Note: the PDK is modified. The flow below ran on IHP SG13G2 with a modified .lib file, in which the cells' delays, pin capacitances and power were randomly rescaled. The results are therefore not those of the original IHP SG13G2. The other PDK files (.lef, .gds, wire RC) are unchanged.

## src/rtl/pl_hazard_pkg.sv

```systemverilog
// Shared encodings for the RV32I pipeline hazard controller: wait-FSM states,
// forwarding selects, the default load marker, and the forwarding-select helper.
package pl_hazard_pkg;

    localparam int unsigned REG_W = 5;
    localparam int unsigned SRC_W = 2;

    localparam logic [1:0] ST_RUN  = 2'b00;
    localparam logic [1:0] ST_WAIT = 2'b01;
    localparam logic [1:0] ST_ERR  = 2'b10;

    localparam logic [1:0] FWD_RF = 2'b00;
    localparam logic [1:0] FWD_W  = 2'b01;
    localparam logic [1:0] FWD_M  = 2'b10;

    localparam logic [SRC_W-1:0] LOAD_SRC_DEF = 2'b01;

    // The younger producer in M wins over W; x0 is never a forwarding source.
    function automatic logic [1:0] fwd_sel(
        input logic [REG_W-1:0] rs,
        input logic             we_m,
        input logic [REG_W-1:0] rd_m,
        input logic             we_w,
        input logic [REG_W-1:0] rd_w
    );
        logic [1:0] sel;
        sel = FWD_RF;
        if (we_m && (rd_m != '0) && (rd_m == rs)) begin
            sel = FWD_M;
        end else if (we_w && (rd_w != '0) && (rd_w == rs)) begin
            sel = FWD_W;
        end
        return sel;
    endfunction

endpackage

```

## src/rtl/pl_mem_wait_fsm.sv

```systemverilog
// Memory-wait sequencer: holds the pipeline while a data-memory access in M is
// outstanding and latches a sticky error if the handshake exceeds MEM_TIMEOUT cycles.
module pl_mem_wait_fsm
    import pl_hazard_pkg::*;
#(
    parameter int unsigned MEM_TIMEOUT = 16
) (
    input  logic clk,
    input  logic rst_n,
    input  logic mem_req,
    input  logic mem_ready,
    output logic mem_stall_c,
    output logic mem_err
);

    localparam int unsigned CNT_W = $clog2(MEM_TIMEOUT + 1);

    logic [1:0]       state;
    logic [1:0]       state_nx;
    logic [CNT_W-1:0] count;
    logic [CNT_W-1:0] count_nx;

    // State, wait counter and sticky error flag.
    always_ff @(posedge clk or negedge rst_n) begin
        if (!rst_n) begin
            state   <= ST_RUN;
            count   <= '0;
            mem_err <= 1'b0;
        end else begin
            state   <= state_nx;
            count   <= count_nx;
            mem_err <= (state_nx == ST_ERR);
        end
    end

    // Ready in the same cycle as the request, or in any wait cycle, releases the stall at once.
    always_comb begin
        state_nx    = state;
        count_nx    = count;
        mem_stall_c = 1'b0;
        case (state)
            ST_RUN: begin
                mem_stall_c = mem_req && !mem_ready;
                if (mem_stall_c) begin
                    state_nx = ST_WAIT;
                    count_nx = CNT_W'(1);
                end
            end
            ST_WAIT: begin
                mem_stall_c = !mem_ready;
                if (mem_ready) begin
                    state_nx = ST_RUN;
                    count_nx = '0;
                end else if (count == CNT_W'(MEM_TIMEOUT)) begin
                    state_nx = ST_ERR;
                end else begin
                    count_nx = count + CNT_W'(1);
                end
            end
            ST_ERR: begin
                mem_stall_c = 1'b1;
            end
            default: begin
                state_nx = ST_RUN;
                count_nx = '0;
            end
        endcase
    end

endmodule

```

## src/rtl/pl_hazard_ctrl.sv

```systemverilog
// Hazard/sequencing controller for the 5-stage RV32I pipeline: stalls, flushes,
// E-stage forwarding and memory-wait freeze. Define PL_HAZARD_PERF_EN for perf counters.
module pl_hazard_ctrl
    import pl_hazard_pkg::*;
#(
    parameter int unsigned      MEM_TIMEOUT = 16,
    parameter logic [SRC_W-1:0] LOAD_SRC    = LOAD_SRC_DEF
) (
    input  logic             clk,
    input  logic             rst_n,
    input  logic [REG_W-1:0] Rs1D,
    input  logic [REG_W-1:0] Rs2D,
    input  logic [REG_W-1:0] Rs1E,
    input  logic [REG_W-1:0] Rs2E,
    input  logic [REG_W-1:0] RdE,
    input  logic [REG_W-1:0] RdM,
    input  logic [REG_W-1:0] RdW,
    input  logic [SRC_W-1:0] ResultSrcE,
    input  logic             RegWriteM,
    input  logic             RegWriteW,
    input  logic             PCSrcE,
    input  logic             MemReqM,
    input  logic             MemReadyM,
    output logic             StallF,
    output logic             StallD,
    output logic             StallE,
    output logic             StallM,
    output logic             StallW,
    output logic             FlushD,
    output logic             FlushE,
    output logic [1:0]       ForwardAE,
    output logic [1:0]       ForwardBE,
    output logic             MemErr
`ifdef PL_HAZARD_PERF_EN
    ,
    output logic [31:0]      StallCycles,
    output logic [31:0]      FlushCount
`endif
);

    logic mem_stall_c;
    logic lw_stall_c;

    pl_mem_wait_fsm #(
        .MEM_TIMEOUT (MEM_TIMEOUT)
    ) u_mem_wait (
        .clk         (clk),
        .rst_n       (rst_n),
        .mem_req     (MemReqM),
        .mem_ready   (MemReadyM),
        .mem_stall_c (mem_stall_c),
        .mem_err     (MemErr)
    );

    // A load in E whose destination is read by D cannot be forwarded in time.
    assign lw_stall_c = (ResultSrcE == LOAD_SRC) && (RdE != '0) &&
                        ((RdE == Rs1D) || (RdE == Rs2D));

    // Reset forces a bubble into F/D and D/E; a memory freeze suppresses flushes so a
    // branch held in E re-resolves once the access completes.
    always_comb begin
        StallF    = 1'b0;
        StallD    = 1'b0;
        StallE    = 1'b0;
        StallM    = 1'b0;
        StallW    = 1'b0;
        FlushD    = 1'b1;
        FlushE    = 1'b1;
        ForwardAE = FWD_RF;
        ForwardBE = FWD_RF;
        if (rst_n) begin
            StallF    = lw_stall_c | mem_stall_c;
            StallD    = lw_stall_c | mem_stall_c;
            StallE    = mem_stall_c;
            StallM    = mem_stall_c;
            StallW    = mem_stall_c;
            FlushD    = PCSrcE & ~mem_stall_c;
            FlushE    = (lw_stall_c | PCSrcE) & ~mem_stall_c;
            ForwardAE = fwd_sel(Rs1E, RegWriteM, RdM, RegWriteW, RdW);
            ForwardBE = fwd_sel(Rs2E, RegWriteM, RdM, RegWriteW, RdW);
        end
    end

`ifdef PL_HAZARD_PERF_EN
    // Free-running wrap-around counters of front-end stall and E-flush cycles.
    always_ff @(posedge clk or negedge rst_n) begin
        if (!rst_n) begin
            StallCycles <= '0;
            FlushCount  <= '0;
        end else begin
            if (StallF) begin
                StallCycles <= StallCycles + 32'd1;
            end
            if (FlushE) begin
                FlushCount <= FlushCount + 32'd1;
            end
        end
    end
`endif

endmodule

```

## config.mk

```make
export PLATFORM = ihp-sg13g2
export DESIGN_NAME = pl_hazard_ctrl
export DESIGN_NICKNAME = d
export VERILOG_FILES = /design/src/rtl/pl_hazard_pkg.sv /design/src/rtl/pl_mem_wait_fsm.sv /design/src/rtl/pl_hazard_ctrl.sv
export SDC_FILE = /design/constraint.sdc
export NUM_CORES = 1
export LEC_CHECK = 0
export BUFFER_PORTS_ARGS = -buffer_cell sg13g2_buf_2
export CORE_AREA = 30 30 93 96
export CTS_BUF_LIST = sg13g2_buf_2
export DETAILED_ROUTE_END_ITERATION = 16
export DIE_AREA = 0 0 123 126
export LIB_FILES = /design/modified/sg13g2_stdcell_typ_1p20V_25C.lib
export PLACE_DENSITY = 0.65
export SLEW_MARGIN = 10
export SYNTH_ARGS = -nofsm -noshare
export SYNTH_HDL_FRONTEND = slang
export SYNTH_SLANG_ARGS = --single-unit
```

## constraint.sdc

```tcl
create_clock -name clk -period 2.6 [get_ports clk]
set_input_delay 0.26 -clock clk [delete_from_list [all_inputs] [get_ports clk]]
set_output_delay 0.26 -clock clk [all_outputs]
set_load 0.01 [all_outputs]
```

## ihp-sg13g2_excerpts/config.mk

```make
# Excerpt of ihp-sg13g2/config.mk
# A value set with ?= is a default, which the design's own settings replace.
export DONT_USE_CELLS += \
sg13g2_lgcp_1 \
sg13g2_sighold \
sg13g2_slgcp_1 \
sg13g2_dfrbp_2
export CORE_MARGIN ?= 17.5
export PLACE_DENSITY ?= 0.65
export MIN_ROUTING_LAYER    ?= Metal2
export MAX_ROUTING_LAYER    ?= Metal5
```

## ihp-sg13g2_excerpts/tech.lef

```lef
# Excerpt of ihp-sg13g2/lef/sg13g2_tech.lef
LAYER Metal1
  TYPE ROUTING ;
  DIRECTION HORIZONTAL ;
  PITCH 0.42 ;
  WIDTH 0.16 ;
END Metal1
LAYER Metal2
  TYPE ROUTING ;
  DIRECTION VERTICAL ;
  PITCH 0.48 ;
  WIDTH 0.20 ;
END Metal2
LAYER Metal3
  TYPE ROUTING ;
  DIRECTION HORIZONTAL ;
  PITCH 0.42 ;
  WIDTH 0.20 ;
END Metal3
LAYER Metal4
  TYPE ROUTING ;
  DIRECTION VERTICAL ;
  PITCH 0.48 ;
  WIDTH 0.20 ;
END Metal4
LAYER Metal5
  TYPE ROUTING ;
  DIRECTION HORIZONTAL ;
  PITCH 0.42 ;
  WIDTH 0.20 ;
END Metal5
# Excerpt of ihp-sg13g2/lef/sg13g2_stdcell.lef
SITE CoreSite
  CLASS CORE ;
  SIZE 0.48 BY 3.78 ;
END CoreSite
```

## ihp-sg13g2_excerpts/setRC.tcl

```tcl
# Excerpt of ihp-sg13g2/setRC.tcl
# kohm/um and pF/um, for estimates until the routed wires are extracted.
set_layer_rc -layer Metal2 -resistance 2.53519E-03 -capacitance 1.69121E-04
set_layer_rc -layer Metal3 -resistance 1.54329E-03 -capacitance 1.82832E-04
set_layer_rc -layer Metal4 -resistance 6.31424E-04 -capacitance 1.66454E-04
set_layer_rc -layer Metal5 -resistance 6.84051E-04 -capacitance 8.57431E-05
set_wire_rc -signal -resistance 2.07259E-03 -capacitance 1.73072E-04
set_wire_rc -clock -resistance 2.48603E-03 -capacitance 1.44812E-04
```

## ihp-sg13g2_excerpts/modified/cells.lib

```liberty
/* modified .lib: these are not the original PDK's values */
/* Excerpt of the modified library that the flow read. It holds, for a selection of cell families,
   the type with the most total area after synthesis of run 1. It also covers part of the worst
   setup path after layout of run 1. Some of that path's arcs have their delay table, with only the
   index points near the path's slews and loads. Of an arc's conditions, only those that set its
   delay on the path are kept. The other tables are samples, cut to their first index points.
   Everything else is left out. */
/* /design/modified/sg13g2_stdcell_typ_1p20V_25C.lib (modified) */
library (sg13g2_stdcell_typ_1p20V_25C) {
  delay_model : table_lookup;
  capacitive_load_unit (1,pf);
  leakage_power_unit : "1pW";
  time_unit : "1ns";
  voltage_unit : "1V";
  nom_voltage : 1.2;
  power_lut_template (POWER_7x7ds1) {
    variable_1 : input_transition_time;
    variable_2 : total_output_net_capacitance;
  }
  lu_table_template (TIMING_DELAY_7x7ds1) {
    variable_1 : input_net_transition;
    variable_2 : total_output_net_capacitance;
  }
  power_lut_template (passive_POWER_7x1ds1) {
    variable_1 : input_transition_time;
  }
  cell (sg13g2_a21oi_1) {
    area : 9.072;
    cell_leakage_power : 192.321;
    pin (Y) {
      direction : "output";
      function : "!((A1*A2)+B1)";
      timing () {
        related_pin : "A1";
        timing_sense : negative_unate;
        timing_type : combinational;
        cell_rise (TIMING_DELAY_7x7ds1) {
          index_1 ("0.0186, 0.0966");
          index_2 ("0.001, 0.0234, 0.039");
          values ( \
            "0.0455029, 0.173342, 0.260674", \
            "0.0704684, 0.204827, 0.29257" \
          );
        }
      }
    }
    pin (A1) {
      direction : "input";
      capacitance : 0.00316462;
    }
    pin (A2) {
      direction : "input";
      capacitance : 0.00320196;
    }
    pin (B1) {
      direction : "input";
      capacitance : 0.0030222;
    }
  }
  cell (sg13g2_and2_1) {
    area : 9.072;
    cell_leakage_power : 133.482;
    pin (X) {
      direction : "output";
      function : "(A*B)";
      timing () {
        related_pin : "A";
        timing_sense : positive_unate;
        timing_type : combinational;
        cell_rise (TIMING_DELAY_7x7ds1) {
          index_1 ("0.0186, 0.0966, 0.174");
          index_2 ("0.001, 0.0234, 0.039");
          values ( \
            "0.0709383, 0.144538, 0.1913", \
            "0.105381, 0.180022, 0.226703", \
            "0.127984, 0.203509, 0.250431" \
          );
        }
      }
    }
    pin (A) {
      direction : "input";
      capacitance : 0.00251713;
    }
    pin (B) {
      direction : "input";
      capacitance : 0.00251076;
    }
  }
  cell (sg13g2_buf_1) {
    area : 7.2576;
    cell_leakage_power : 147.825;
    pin (X) {
      direction : "output";
      function : "A";
    }
    pin (A) {
      direction : "input";
      capacitance : 0.00187861;
    }
  }
  cell (sg13g2_buf_2) {
    area : 9.072;
    pin (X) {
      direction : "output";
      function : "A";
      timing () {
        related_pin : "A";
        timing_sense : positive_unate;
        timing_type : combinational;
        cell_fall (TIMING_DELAY_7x7ds1) {
          index_1 ("0.0186, 0.0966, 0.174");
          index_2 ("0.001, 0.0468");
          values ( \
            "0.0616582, 0.123794", \
            "0.098302, 0.16175", \
            "0.122394, 0.187766" \
          );
        }
      }
    }
    pin (A) {
      direction : "input";
      capacitance : 0.00217399;
    }
  }
  cell (sg13g2_dfrbpq_1) {
    area : 48.9888;
    cell_leakage_power : 857.667;
    pin (Q) {
      direction : "output";
      function : "IQ";
      timing () {
        related_pin : "CLK";
        timing_sense : non_unate;
        timing_type : rising_edge;
        cell_rise (TIMING_DELAY_7x7ds1) {
          index_1 ("0.0186, 0.0966");
          index_2 ("0.001, 0.0234");
          values ( \
            "0.232905, 0.330118", \
            "0.288886, 0.386956" \
          );
        }
      }
    }
    pin (CLK) {
      direction : "input";
      capacitance : 0.00232653;
      internal_power () {
        rise_power (passive_POWER_7x1ds1) {
          index_1 ("0.0186, 0.0966, 0.174");
          values ( \
            "0.0146922, 0.0141785, 0.0142136" \
          );
        }
      }
    }
    pin (D) {
      direction : "input";
      capacitance : 0.00119248;
    }
    pin (RESET_B) {
      direction : "input";
      capacitance : 0.00427279;
    }
    ff (IQ,IQN) {
      clear : "RESET_B'";
      clocked_on : "CLK";
      next_state : "D";
    }
  }
  cell (sg13g2_inv_1) {
    area : 5.4432;
    cell_leakage_power : 114.036;
    pin (Y) {
      direction : "output";
      function : "!(A)";
      timing () {
        related_pin : "A";
        timing_sense : negative_unate;
        timing_type : combinational;
        cell_rise (TIMING_DELAY_7x7ds1) {
          index_1 ("0.0186, 0.0966, 0.174");
          index_2 ("0.001, 0.0234");
          values ( \
            "0.0248833, 0.102725", \
            "0.0481984, 0.154129", \
            "0.0598458, 0.194846" \
          );
        }
      }
    }
    pin (A) {
      direction : "input";
      capacitance : 0.00240866;
    }
  }
  cell (sg13g2_nand3_1) {
    area : 9.072;
    cell_leakage_power : 109.853;
    pin (Y) {
      direction : "output";
      function : "!(A*B*C)";
      timing () {
        related_pin : "B";
        timing_sense : negative_unate;
        timing_type : combinational;
        cell_fall (TIMING_DELAY_7x7ds1) {
          index_1 ("0.0966, 0.174");
          index_2 ("0.001, 0.0234");
          values ( \
            "0.114986, 0.323444", \
            "0.139834, 0.369186" \
          );
        }
      }
    }
    pin (A) {
      direction : "input";
      capacitance : 0.00322534;
    }
    pin (B) {
      direction : "input";
      capacitance : 0.00337063;
    }
    pin (C) {
      direction : "input";
      capacitance : 0.00333667;
    }
  }
  cell (sg13g2_nor3_1) {
    area : 9.072;
    cell_leakage_power : 184.463;
    pin (Y) {
      direction : "output";
      function : "!(A+B+C)";
    }
    pin (A) {
      direction : "input";
      capacitance : 0.00370351;
    }
    pin (B) {
      direction : "input";
      capacitance : 0.00371738;
    }
    pin (C) {
      direction : "input";
      capacitance : 0.00356547;
    }
  }
  cell (sg13g2_nor4_1) {
    area : 10.8864;
    pin (Y) {
      direction : "output";
      function : "!(A+B+C+D)";
      timing () {
        related_pin : "B";
        timing_sense : negative_unate;
        timing_type : combinational;
        cell_rise (TIMING_DELAY_7x7ds1) {
          index_1 ("0.0966, 0.174");
          index_2 ("0.001, 0.0234, 0.039");
          values ( \
            "0.213575, 0.634448, 0.923078", \
            "0.239888, 0.667424, 0.956659" \
          );
        }
      }
    }
    pin (A) {
      direction : "input";
      capacitance : 0.0036737;
    }
    pin (B) {
      direction : "input";
      capacitance : 0.00369369;
    }
    pin (C) {
      direction : "input";
      capacitance : 0.00365597;
    }
    pin (D) {
      direction : "input";
      capacitance : 0.00348409;
    }
  }
  cell (sg13g2_o21ai_1) {
    area : 9.072;
    cell_leakage_power : 144.37;
    pin (Y) {
      direction : "output";
      function : "!((A1+A2)*B1)";
      timing () {
        related_pin : "A1";
        timing_sense : negative_unate;
        timing_type : combinational;
        cell_rise (TIMING_DELAY_7x7ds1) {
          index_1 ("0.0186, 0.0966");
          index_2 ("0.001, 0.0234, 0.039");
          values ( \
            "0.0909044, 0.304133, 0.450138", \
            "0.129674, 0.348204, 0.494594" \
          );
        }
      }
      internal_power () {
        related_pin : "B1";
        rise_power (POWER_7x7ds1) {
          index_1 ("0.0186, 0.0966, 0.174");
          index_2 ("0.001, 0.0234, 0.039");
          values ( \
            "0.0025029, 0.00326191, 0.00325064", \
            "0.00227624, 0.00291308, 0.00297067", \
            "0.00249538, 0.00269929, 0.00290081" \
          );
        }
      }
    }
    pin (A1) {
      direction : "input";
      capacitance : 0.00374242;
    }
    pin (A2) {
      direction : "input";
      capacitance : 0.00370807;
    }
    pin (B1) {
      direction : "input";
      capacitance : 0.00356269;
    }
  }
  cell (sg13g2_or3_1) {
    area : 12.7008;
    cell_leakage_power : 128.019;
    pin (X) {
      direction : "output";
      function : "(A+B+C)";
      timing () {
        related_pin : "A";
        timing_sense : positive_unate;
        timing_type : combinational;
        cell_rise (TIMING_DELAY_7x7ds1) {
          index_1 ("0.0186, 0.0966");
          index_2 ("0.001, 0.0234, 0.039");
          values ( \
            "0.0897334, 0.183754, 0.244511", \
            "0.146564, 0.241133, 0.301834" \
          );
        }
      }
    }
    pin (A) {
      direction : "input";
      capacitance : 0.00204944;
    }
    pin (B) {
      direction : "input";
      capacitance : 0.00199683;
    }
    pin (C) {
      direction : "input";
      capacitance : 0.00189843;
    }
  }
  cell (sg13g2_xnor2_1) {
    area : 14.5152;
    pin (Y) {
      direction : "output";
      function : "!(A^B)";
      timing () {
        related_pin : "A";
        timing_sense : positive_unate;
        timing_type : combinational;
        when : "B";
        cell_rise (TIMING_DELAY_7x7ds1) {
          index_1 ("0.0186, 0.0966");
          index_2 ("0.001, 0.0234");
          values ( \
            "0.113033, 0.2184", \
            "0.16106, 0.267953" \
          );
        }
      }
    }
    pin (A) {
      direction : "input";
      capacitance : 0.00460987;
    }
    pin (B) {
      direction : "input";
      capacitance : 0.00417241;
    }
  }
  cell (sg13g2_xor2_1) {
    area : 14.5152;
    cell_leakage_power : 353;
    pin (X) {
      direction : "output";
      function : "(A^B)";
      internal_power () {
        related_pin : "B";
        rise_power (POWER_7x7ds1) {
          index_1 ("0.0186, 0.0966");
          index_2 ("0.001, 0.0234, 0.039");
          values ( \
            "0.0122456, 0.011524, 0.011151", \
            "0.0110447, 0.010949, 0.010708" \
          );
        }
      }
    }
    pin (A) {
      direction : "input";
      capacitance : 0.00471112;
    }
    pin (B) {
      direction : "input";
      capacitance : 0.0042112;
    }
  }
}
```

# results with the modified .lib
* Cells and area after synthesis of run 1, for the excerpt's cell types
** Instances and area
- dfrbpq_1 :: number 7, area 342.9 µm²
- xor2_1 :: number 23, area 333.8 µm²
- xnor2_1 :: number 11, area 159.7 µm²
- o21ai_1 :: number 10, area 90.7 µm²
- nand3_1 :: number 8, area 72.6 µm²
- nor3_1 :: number 6, area 54.4 µm²
- nor4_1 :: number 5, area 54.4 µm²
- a21oi_1 :: number 4, area 36.3 µm²
- inv_1 :: number 6, area 32.7 µm²
- buf_1 :: number 4, area 29.0 µm²
- and2_1 :: number 3, area 27.2 µm²
- or3_1 :: number 2, area 25.4 µm²
- other types (9) :: number 20, area 181.4 µm²
- all cells :: number 109, area 1440.6 µm²

* Worst setup path after layout of run 1, arc by arc
Extracted parasitics: loads include the wires, and delays are computed at the effective capacitance, not at the whole load.
** Start of the path
- Path kind :: input -> output
- Input arrival :: 0.2600 ns
** Arcs
- buf_2 :: pins A->X, edges rise->rise, input wire delay 0.0001 ns, input transition 0.0002 ns, output load 0.0168 pF, cell delay 0.0720 ns, arrival at the output 0.3321 ns
- xnor2_1 :: pins A->Y, edges rise->rise, input wire delay 0.0000 ns, input transition 0.0441 ns, output load 0.0059 pF, cell delay 0.1518 ns, arrival at the output 0.4839 ns
- nand3_1 :: pins B->Y, edges rise->fall, input wire delay 0.0001 ns, input transition 0.1206 ns, output load 0.0082 pF, cell delay 0.1916 ns, arrival at the output 0.6756 ns
- nor4_1 :: pins B->Y, edges fall->rise, input wire delay 0.0001 ns, input transition 0.1443 ns, output load 0.0106 pF, cell delay 0.4113 ns, arrival at the output 1.0869 ns
- nor3_1 :: pins A->Y, edges rise->fall, input wire delay 0.0001 ns, input transition 0.3768 ns, output load 0.0034 pF, cell delay 0.1898 ns, arrival at the output 1.2769 ns
- buf_2 :: pins A->X, edges fall->fall, input wire delay 0.0000 ns, input transition 0.1347 ns, output load 0.0181 pF, cell delay 0.1340 ns, arrival at the output 1.4109 ns
** End of the path
- Data arrival time :: 1.4113 ns
- Data required time :: 2.3400 ns
- Path slack :: 0.9287 ns

# results with the modified .lib
==> results.json, run 1 <==
{
  "drt_first_iter_violations": 50,
  "p_per_area_mw_per_mm2": 175,
  "core_sq_mm": 0.00401,
  "worstRegToRegCells": 4,
  "r2r_slack_ps": 1210,
  "post_drt_wl_per_cell_um": 27.9,
  "cts-hold-fix-buffers": 0,
  "synth_top_cells_by_count": "23 x xor2_1, 11 x xnor2_1, 10 x o21ai_1, 8 x nand3_1",
  "yosysMostFrequentCell": "xor2_1",
  "io_pins": 56,
  "p_sw_uw": 57.9,
  "r2r-end": "u_mem_wait.count[0]",
  "final_nets": 210,
  "num_vias": 876,
  "grt_max_degree": 8,
  "tightest_slew_ps": 377,
  "clock_skew_ps": 4.82,
  "syn_area_sq_mm": 0.00144,
  "grt_usage_pct": 4.01,
  "muxShareOfSynthArea_pct": 0,
  "finish.utilization_pct": 48.6,
  "synth_simple_gate_area_share_pct": 27.3,
  "slew_headroom_pct": 85.0,
  "ctsRootBufferMaster": "buf_2",
  "status": "finished clean",
  "syn-num-nets": 153,
  "dp_hpwl_um": 4170,
  "cp_max_fo": 3,
  "areaGrowthSynthToFinish_pct": 35.4,
  "setup_viol": 0,
  "end_kind": "primary output",
  "drive_above_1_share_pct": 35.8,
  "fin_crit_ps": 1670,
  "antenna_found_initial": 0,
  "finalSetupTns_ps": 0,
  "worstPathCellList": "buf_2, xnor2_1, nand3_1, nor4_1, nor3_1, buf_2",
  "drt_first_pass_iters": 4,
  "ant_nets": 0,
  "rsz0062_at_grt": "false",
  "cts_buffer_depth": 2,
  "cp.required_ps": 2340,
  "post-place-ws_ps": 971,
  "num_antenna_cells": 0,
  "routed_via_density": 5.31,
  "cp-endpoint": "ForwardAE[0]",
  "cts_setup_buffers": 0,
  "postSynthCellCount": 109,
  "cp.depth": 6,
  "synth_xor_area_share_pct": 34.3,
  "critical_path.max_stage_delay_ps": 410,
  "post_cts_resized": 0,
  "htree_levels": 1,
  "crit_family": "simple AND/OR/NAND/NOR gates",
  "holdCritPathClass": "primary input to register",
  "switching_share_pct": 17.0,
  "comb_power_share_pct": 27.1,
  "cap_viol_max_count": 0,
  "die_y_um": 126,
  "clkSlewWorstSetupHoldPaths_ps": 50,
  "fp-row-count": 17,
  "drv_fanout": 0,
  "synth_top_area_cell": "dfrbpq_1",
  "nWellTaps": 0,
  "port_buffers": 55,
  "ys_seq_area_share_pct": 23.8,
  "avgSynthCellArea_sq_um": 13.2,
  "die_area_sq_mm": 0.0155,
  "finalCritPeriodShare_pct": 64.3,
  "cp_slowest_cell": "nor4_1",
  "die_w_um": 123,
  "worstSetupPathType": "primary input to primary output",
  "synth_comb_area_leader": "XOR/XNOR gates",
  "ys_types": 21,
  "p_total_uw": 341,
  "ys_ff_latch": 7,
  "worstSetupStartpointType": "primary input",
  "cts_tree": "done",
  "p_leak_uw": 0.156,
  "setup_ws_ps": 929,
  "synthFlopType": "dfrbpq_1",
  "numCtsBuffers": 3,
  "crit_top_cell": "buf_2",
  "synth_top_cell_area_share_pct": 23.8,
  "place_congestion": 0.573,
  "insertion_delay_ps": 150,
  "hold_violations": 0,
  "clkSinkCount": 7,
  "internal_power_uw": 283,
  "hold-worst-slack_ps": 380,
  "initial_core_util_pct": 35.9,
  "final-max-slew-violation-count": 0,
  "synth_compound_area_share_pct": 10.3,
  "seq_power_share_pct": 56.3,
  "path_buf_inv": 2,
  "cp.arrival_ps": 1410,
  "timing.rr.start": "u_mem_wait.mem_err",
  "peakVddDrop_mv": 1.88,
  "drc": 0,
  "grt_pass1_wl_um": 6760,
  "pwr-share-clk_pct": 16.7,
  "drt-total-wl_um": 4610,
  "cp-startpoint": "RdM[0]",
  "timing.fmax_mhz": 598,
  "ys_warn_count": 1,
  "nFillCells": 273,
  "synth_area_leaders": "dfrbpq_1 24%, xor2_1 23%, xnor2_1 11%",
  "grt_overflow": 0,
  "grt_pass1_vias": 963
}
## final cells by class
cell class / instances / area (sq um) / share of cell area [%]
flip-flops and latches: 7 / 343 / 17.6
clock buffers: 3 / 27.2 / 1.40
repair buffers: 56 / 506 / 26.0
clock inverters: 1 / 5.44 / 0.279
inverters: 6 / 32.7 / 1.67
multi-input cells: 92 / 1040 / 53.1
## state kept, by name (all words and copies together) (netlist names)
register            count
u_mem_wait.count        5
u_mem_wait.state        1
u_mem_wait.mem_err      1
## cell usage in the layout, fill, tap and decap left out, types with 2 or more instances in the layout
cell / Yosys / layout
a21oi_1: 4 / 4
a22oi_1: 2 / 2
and2_1: 3 / 3
buf_2: 0 / 58
dfrbpq_1: 7 / 7
inv_1: 6 / 7
nand2_1: 7 / 7
nand2b_1: 4 / 4
nand3_1: 8 / 8
nor2_1: 2 / 2
nor3_1: 6 / 6
nor4_1: 5 / 5
o21ai_1: 10 / 10
or3_1: 2 / 2
xnor2_1: 11 / 11
xor2_1: 23 / 23
## worst min-delay path, delay by kind of cell
| kind | cells | cell delay [ps] |
|---|---|---|
| buffers and inverters | 1 | 70 |
| AOI/OAI and AO/OA | 2 | 140 |
## cell families after synthesis
group,after synthesis
compound gates,16
xor+xnor,34
buf+inv,10
flops,7
simple gates,42
## per-layer routing
metal | global-route usage [%] | wire, um
Metal5 | 0 | 0
Metal2 | 10.8 | 2710
Metal3 | 5.92 | 1840
Metal4 | 0 | 63
## worst min path at each step
stage                                    from                  end  slack, ps  cells after the start
final                                 MemReqM  u_mem_wait.count[0]        380                      3
after global routing                    rst_n  u_mem_wait.count[0]        390                      1
after CTS                             MemReqM  u_mem_wait.count[0]        380                      3
after detailed placement  u_mem_wait.count[4]  u_mem_wait.count[4]        500                      2
after global placement    u_mem_wait.count[4]  u_mem_wait.count[4]        480                      2
after floorplan                         rst_n  u_mem_wait.count[0]        400                      0
## metrics by stage
stage	instance area (sq um)	std cells
5_1_grt	1950	165
4_1_cts	1950	165
3_3_place_gp	1920	161
6_report	1950	165
3_5_place_dp	1920	161
2_1_floorplan	1440	109
## power by group through the flow
stage	registers [uW]	clock network, uW	logic [uW]
after floorplan	194	0	46.1
after global placement	194	0	90.2
after detailed placement	194	0	92.1
after CTS	192	57.3	92.3
after global routing	191	64.4	98.9
final	192	56.8	92.2
No activity file was read; power rests on OpenSTA's default activity.
==> run 2: changes to the inputs <==
--- a/config.mk
+++ b/config.mk
@@ -11,7 +11,7 @@
 export DETAILED_ROUTE_END_ITERATION = 16
 export DIE_AREA = 0 0 123 126
 export LIB_FILES = /design/modified/sg13g2_stdcell_typ_1p20V_25C.lib
-export PLACE_DENSITY = 0.65
+export PLACE_DENSITY = 0.68
 export SLEW_MARGIN = 10
 export SYNTH_ARGS = -nofsm -noshare
 export SYNTH_HDL_FRONTEND = slang
==> constraint.sdc (replaced) <==
create_clock -name clk -period 1.5 [get_ports clk]
set_input_delay 0.15 -clock clk [delete_from_list [all_inputs] [get_ports clk]]
set_output_delay 0.15 -clock clk [all_outputs]
set_load 0.01 [all_outputs]
# results with the modified .lib
==> run 2 against run 1 <==
  * Sequential share of layout area is 0.23 points lower
  * Power is 74% higher
  * Via count is 6.8% higher
  * Die area stayed put
  * Clock skew is 4.3 ps lower
  * Wire length is 4.7% higher
  * Flip-flop and latch count stayed put
  * Design area is 1.3% higher
  * Clock-buffer cell count stayed put
  * Critical path depth stayed put
  * Register-to-register slack worse by 1000 ps
  * Critical path type unchanged
  * Critical endpoint is now ForwardBE[0]
  * Largest cell class unchanged
==> results.json, run 2 (same netlist as run 1, synthesis figures left out) <==
{
  "register_area_sq_um": 343,
  "routed_via_density": 5.60,
  "finalCritPeriodShare_pct": 95.7,
  "fin_crit_ps": 1440,
  "final_nets": 212,
  "grt_usage_pct": 4.12,
  "hold_violations": 0,
  "crit_top_cell": "buf_2",
  "cp_slowest_cell": "or4_1",
  "final_area_sq_mm": 0.00198,
  "worstSetupPathType": "primary input to primary output",
  "largestRegisters": "u_mem_wait.count: 5 flops, u_mem_wait.mem_err: 1 flops, u_mem_wait.state: 1 flops",
  "cap_viol_max_count": 0,
  "num_antenna_cells": 0,
  "core_sq_mm": 0.00401,
  "cp.required_ps": 1350,
  "placed_area_sq_mm": 0.00193,
  "cts_buffer_depth": 2,
  "nFillCells": 246,
  "slew_headroom_pct": 85.4,
  "io_pins": 56,
  "grt_pass1_wl_um": 6830,
  "holdCritPathClass": "primary input to async pin",
  "status": "finished clean",
  "worstPathCellList": "buf_2, or4_1, o21ai_1, nor4_1, nor3_1, buf_2",
  "cts_setup_buffers": 0,
  "tightest_slew_ps": 366,
  "fp-row-count": 17,
  "cts_tree": "done",
  "post_drt_wl_per_cell_um": 28.9,
  "drt_first_pass_iters": 4,
  "peakVddDrop_mv": 0.902,
  "path_buf_inv": 2,
  "cp_max_fo": 3,
  "numCtsBuffers": 3,
  "dp_hpwl_um": 4290,
  "die_y_um": 126,
  "grt_max_degree": 8,
  "die_w_um": 123,
  "htree_levels": 1,
  "timing.fmax_mhz": 697,
  "critical_path.max_stage_delay_ps": 290,
  "ant_nets": 0,
  "ctsRootBufferMaster": "buf_2",
  "final_common_cell": "buf_2",
  "multi_input_area_sq_mm": 0.00105,
  "clkSlewWorstSetupHoldPaths_ps": 40,
  "setup_viol": 0,
  "antenna_found_initial": 0,
  "drive_above_1_share_pct": 35.9,
  "port_buffers": 55,
  "final_cell_mix": "58 x buf_2, 23 x xor2_1, 11 x xnor2_1",
  "place_congestion": 0.591,
  "drv_fanout": 0,
  "largest_reg_flops": 5,
  "final-max-slew-violation-count": 0,
  "die_area_sq_mm": 0.0155,
  "nWellTaps": 0,
  "drt_first_iter_violations": 66,
  "initial_core_util_pct": 35.9,
  "drt-total-wl_um": 4820,
  "areaGrowthSynthToFinish_pct": 37.2,
  "cp.arrival_ps": 1290,
  "num_vias": 936,
  "clkSinkCount": 7,
  "insertion_delay_ps": 150,
  "clock_skew_ps": 0.570,
  "crit_family": "simple AND/OR/NAND/NOR gates",
  "worstSetupStartpointType": "primary input",
  "drc": 0,
  "end_kind": "primary output",
  "p_per_area_mw_per_mm2": 299,
  "grt_pass1_vias": 963,
  "grt_overflow": 0,
  "finalSetupTns_ps": 0,
  "p_leak_uw": 0.158,
  "regMostFlops": "u_mem_wait.count"
}
run 2: changes by cell type in the layout (fill, tap and decap cells not counted):
cell,delta
nor4_2,+1
nor4_1,-1
buf_1,+2
run 2: path summary, 6_finish.rpt:
check	from	cells past startpoint	to	slack, ps
worst max register to register	u_mem_wait.count[3]	4	u_mem_wait.mem_err	200
worst min register to register	u_mem_wait.count[4]	2	u_mem_wait.count[4]	530
max in group asynchronous	rst_n	2	u_mem_wait.count[1]	990
min in group clk	MemReqM	3	u_mem_wait.count[0]	280
worst max-delay path	RdM[2]	6	ForwardBE[0]	60
worst min-delay path	rst_n	1	u_mem_wait.count[0]	280
run 2: routing by layer:
metal / routed length, um / GRT usage, % / vias to the layer above
Metal2: 2640 / 10.5 / 421
Metal5: 0 / 0 / -
Metal1: - / - / 490
Metal3: 2100 / 6.46 / 25
Metal4: 78 / 0 / 0
run 2: cell type report:
cell class / count / share of cell area (%)
timing repair buffer: 58 / 26.4
clock buffer: 3 / 1.38
clock inverter: 1 / 0.275
inverter: 6 / 1.65
sequential: 7 / 17.4
multi-input combinational: 92 / 53.0
run 2: power breakdown:
part / internal (uW) / total [uW] / switching [uW]
registers: 331 / 333 / 1.62
logic: 102 / 162 / 60.2
clock network: 57.5 / 96.9 / 39.3
run 2: through the flow:
step,hold slack [ps],power (uW),cells,setup WS [ps],util (%)
floorplan,295,415,109,265,-
global placement,422,493,163,167,48.2
detailed placement,440,496,163,80.8,48.2
CTS,275,592,167,81.3,49.0
global route,286,612,167,-21.0,49.3
finish,282,592,167,64.9,49.3
run 2: timing repair:
item | 4_1_cts | 5_1_grt
endpoints found under the setup margin | 0 | 1
resized for setup | 0 | 1
hold buffers | 0 | 0
==> run 3: changes to the inputs <==
--- a/config.mk
+++ b/config.mk
@@ -5,13 +5,14 @@
 export SDC_FILE = /design/constraint.sdc
 export NUM_CORES = 1
 export LEC_CHECK = 0
+export ABC_AREA = 1
 export BUFFER_PORTS_ARGS = -buffer_cell sg13g2_buf_2
 export CORE_AREA = 30 30 93 96
 export CTS_BUF_LIST = sg13g2_buf_2
 export DETAILED_ROUTE_END_ITERATION = 16
 export DIE_AREA = 0 0 123 126
 export LIB_FILES = /design/modified/sg13g2_stdcell_typ_1p20V_25C.lib
-export PLACE_DENSITY = 0.68
+export PLACE_DENSITY = 0.73
 export SLEW_MARGIN = 10
 export SYNTH_ARGS = -nofsm -noshare
 export SYNTH_HDL_FRONTEND = slang
# results with the modified .lib
==> run 3 against run 2 <==
  * Clock skew grew 8.4 ps
  * Area after synthesis grew 12%
  * Power grew 14%
  * Via count grew 12%
  * First-iteration DRC count shrank 26%
  * Cell count grew 23%
  * Non-clock buffer count grew 3
  * Sequential power grew 10%
  * Design area grew 10%
  * Sequential share of layout area shrank 1.5 points
  * Critical path depth shrank 1
  * Flip-flop and latch count is the same
  * Largest power group unchanged
  * Highest routed layer unchanged
==> results.json, run 3 <==
{
  "ys_warn_count": 1,
  "antenna_found_initial": 0,
  "routed_via_density": 5.09,
  "setup_viol": 0,
  "core_sq_mm": 0.00401,
  "port_buffers": 55,
  "dp_hpwl_um": 4410,
  "areaGrowthSynthToFinish_pct": 34.6,
  "status": "finished clean",
  "regMostFlops": "u_mem_wait.count",
  "numCtsBuffers": 3,
  "cap_viol_max_count": 0,
  "yosysMostFrequentCell": "inv_1",
  "synthFlopType": "dfrbpq_1",
  "place_congestion": 0.577,
  "holdCritPathClass": "primary input to register",
  "final_nets": 251,
  "die_w_um": 123,
  "timing.fmax_mhz": 701,
  "post_drt_wl_per_cell_um": 23.7,
  "ys_types": 23,
  "worstRegToRegCells": 6,
  "fin_crit_ps": 1430,
  "die_y_um": 126,
  "syn-num-nets": 188,
  "drive_above_1_share_pct": 33.5,
  "ys_seq_area_share_pct": 21.2,
  "num_antenna_cells": 0,
  "insertion_delay_ps": 150,
  "io_pins": 56,
  "highest_layer": "Metal4",
  "ys_ff_latch": 7,
  "finalCritPeriodShare_pct": 95.1,
  "min_path_cells": 3,
  "clock_skew_ps": 8.93,
  "grt_pass1_vias": 1097,
  "clkSinkCount": 7,
  "tightest_slew_ps": 252,
  "syn_area_sq_mm": 0.00162,
  "drv_fanout": 0,
  "muxShareOfSynthArea_pct": 0,
  "slew_headroom_pct": 89.9,
  "synth_simple_gate_area_share_pct": 29.7,
  "min_to": "u_mem_wait.state[0]",
  "synth_compound_area_share_pct": 15.6,
  "dr_wl_metal4_um": 45,
  "synth_top_cells_by_count": "28 x inv_1, 20 x nor2_1, 13 x a21oi_1, 13 x xor2_1, 11 x xnor2_1",
  "hold_violations": 0,
  "clkSlewWorstSetupHoldPaths_ps": 50,
  "final_common_cell": "buf_2",
  "rsz0062_at_grt": "true",
  "fp-row-count": 17,
  "finish.utilization_pct": 54.4,
  "die_area_sq_mm": 0.0155,
  "cp.required_ps": 1350,
  "largest_reg_flops": 5,
  "ctsRootBufferMaster": "buf_2",
  "cts_buffer_depth": 2,
  "grt_max_degree": 9,
  "synth_area_leaders": "dfrbpq_1 21%, xor2_1 12%, xnor2_1 9.9%",
  "htree_levels": 1,
  "synth_xor_area_share_pct": 21.5,
  "end_kind": "primary output",
  "initial_core_util_pct": 40.4,
  "grt_usage_pct": 4.23,
  "avgSynthCellArea_sq_um": 11.3,
  "p_per_area_mw_per_mm2": 310,
  "drt_first_iter_violations": 49,
  "wl_metal2_um": 2690,
  "final-max-slew-violation-count": 0,
  "min_from": "MemReadyM",
  "synth_top_area_cell": "dfrbpq_1",
  "cp.arrival_ps": 1280,
  "worstSetupPathType": "register to primary output",
  "grt_pass1_wl_um": 7190,
  "cp_max_fo": 5,
  "drc": 0,
  "finalSetupTns_ps": 0,
  "synth_comb_area_leader": "simple AND/OR/NAND/NOR gates",
  "nWellTaps": 0,
  "timing.rr.start": "u_mem_wait.count[0]",
  "postSynthCellCount": 144,
  "wl_metal3_um": 2150,
  "num_vias": 1048,
  "largestRegisters": "u_mem_wait.count: 5 flops, u_mem_wait.mem_err: 1 flops, u_mem_wait.state: 1 flops",
  "grt_overflow": 0,
  "synth_top_cell_area_share_pct": 21.2,
  "peakVddDrop_mv": 1.71,
  "worstSetupStartpointType": "register",
  "cts_tree": "done",
  "cts-hold-fix-buffers": 0,
  "drt_first_pass_iters": 4,
  "final_cell_mix": "58 x buf_2, 29 x inv_1, 20 x nor2_1",
  "ant_nets": 0,
  "drt-total-wl_um": 4880,
  "p_leak_uw": 0.149,
  "r2r_slack_ps": 180,
  "r2r-end": "u_mem_wait.count[4]"
}
## run 3: report_power, final
| part | switching (uW) | total (uW) | internal, uW |
|---|---|---|---|
| clock network | 40.1 | 97.8 | 57.6 |
| registers | 9.72 | 367 | 357 |
| logic | 90.8 | 212 | 121 |
## run 3: per-stage QoR
step	hold WS (ps)	power (uW)	worst slack, ps	cells	cell area (sq um)
global placement	432	571	215	198	2110
global route	286	705	-23.2	206	2180
CTS	289	673	26.7	202	2150
detailed placement	442	575	159	198	2110
finish	294	677	73.7	206	2180
floorplan	295	480	181	144	1620
## run 3: metal layers
metal / vias to the layer above / GRT usage, %
Metal1: 582 / -
Metal2: 447 / 10.7
Metal3: 19 / 6.73
Metal4: 0 / 0
Metal5: - / 0
## run 3: worst max-delay path by stage
stage	slack, ps	start	cells past startpoint	endpoint
6_report	70	u_mem_wait.state[0]	5	StallE
5_1_grt	-20	u_mem_wait.state[0]	5	FlushD
4_1_cts	30	u_mem_wait.state[0]	8	FlushD
3_5_place_dp	160	u_mem_wait.mem_err	5	FlushD
3_3_place_gp	210	u_mem_wait.mem_err	5	FlushD
2_1_floorplan	180	u_mem_wait.mem_err	6	FlushD
## run 3: area by class of cell
cell class              count  area (sq um)
inverters                  31           178
flip-flops and latches      7           347
multi-input cells         103          1080
clock buffers               3          27.2
fillers                   247          1830
repair buffers             61           543
clock inverters             1          5.44
## run 3: critical path, cell delays in order, from the launching register on
cell	delay, ps
dfrbpq_2	310
nor4_2	290
nor2_2	150
nor2_2	180
buf_1	110
buf_2	90
## run 3: logic make-up after synthesis
logic type | after synthesis
simple gates | 54
buf+inv | 34
compound gates | 25
xor+xnor | 24
flops | 7
## run 3: repair_timing
action | in CTS | in global routing
gates resized for setup | 1 | 2
pin swaps | 1 | 2
gates cloned | 0 | 0
setup buffers | 0 | 4
setup endpoints to repair | 1 | 5
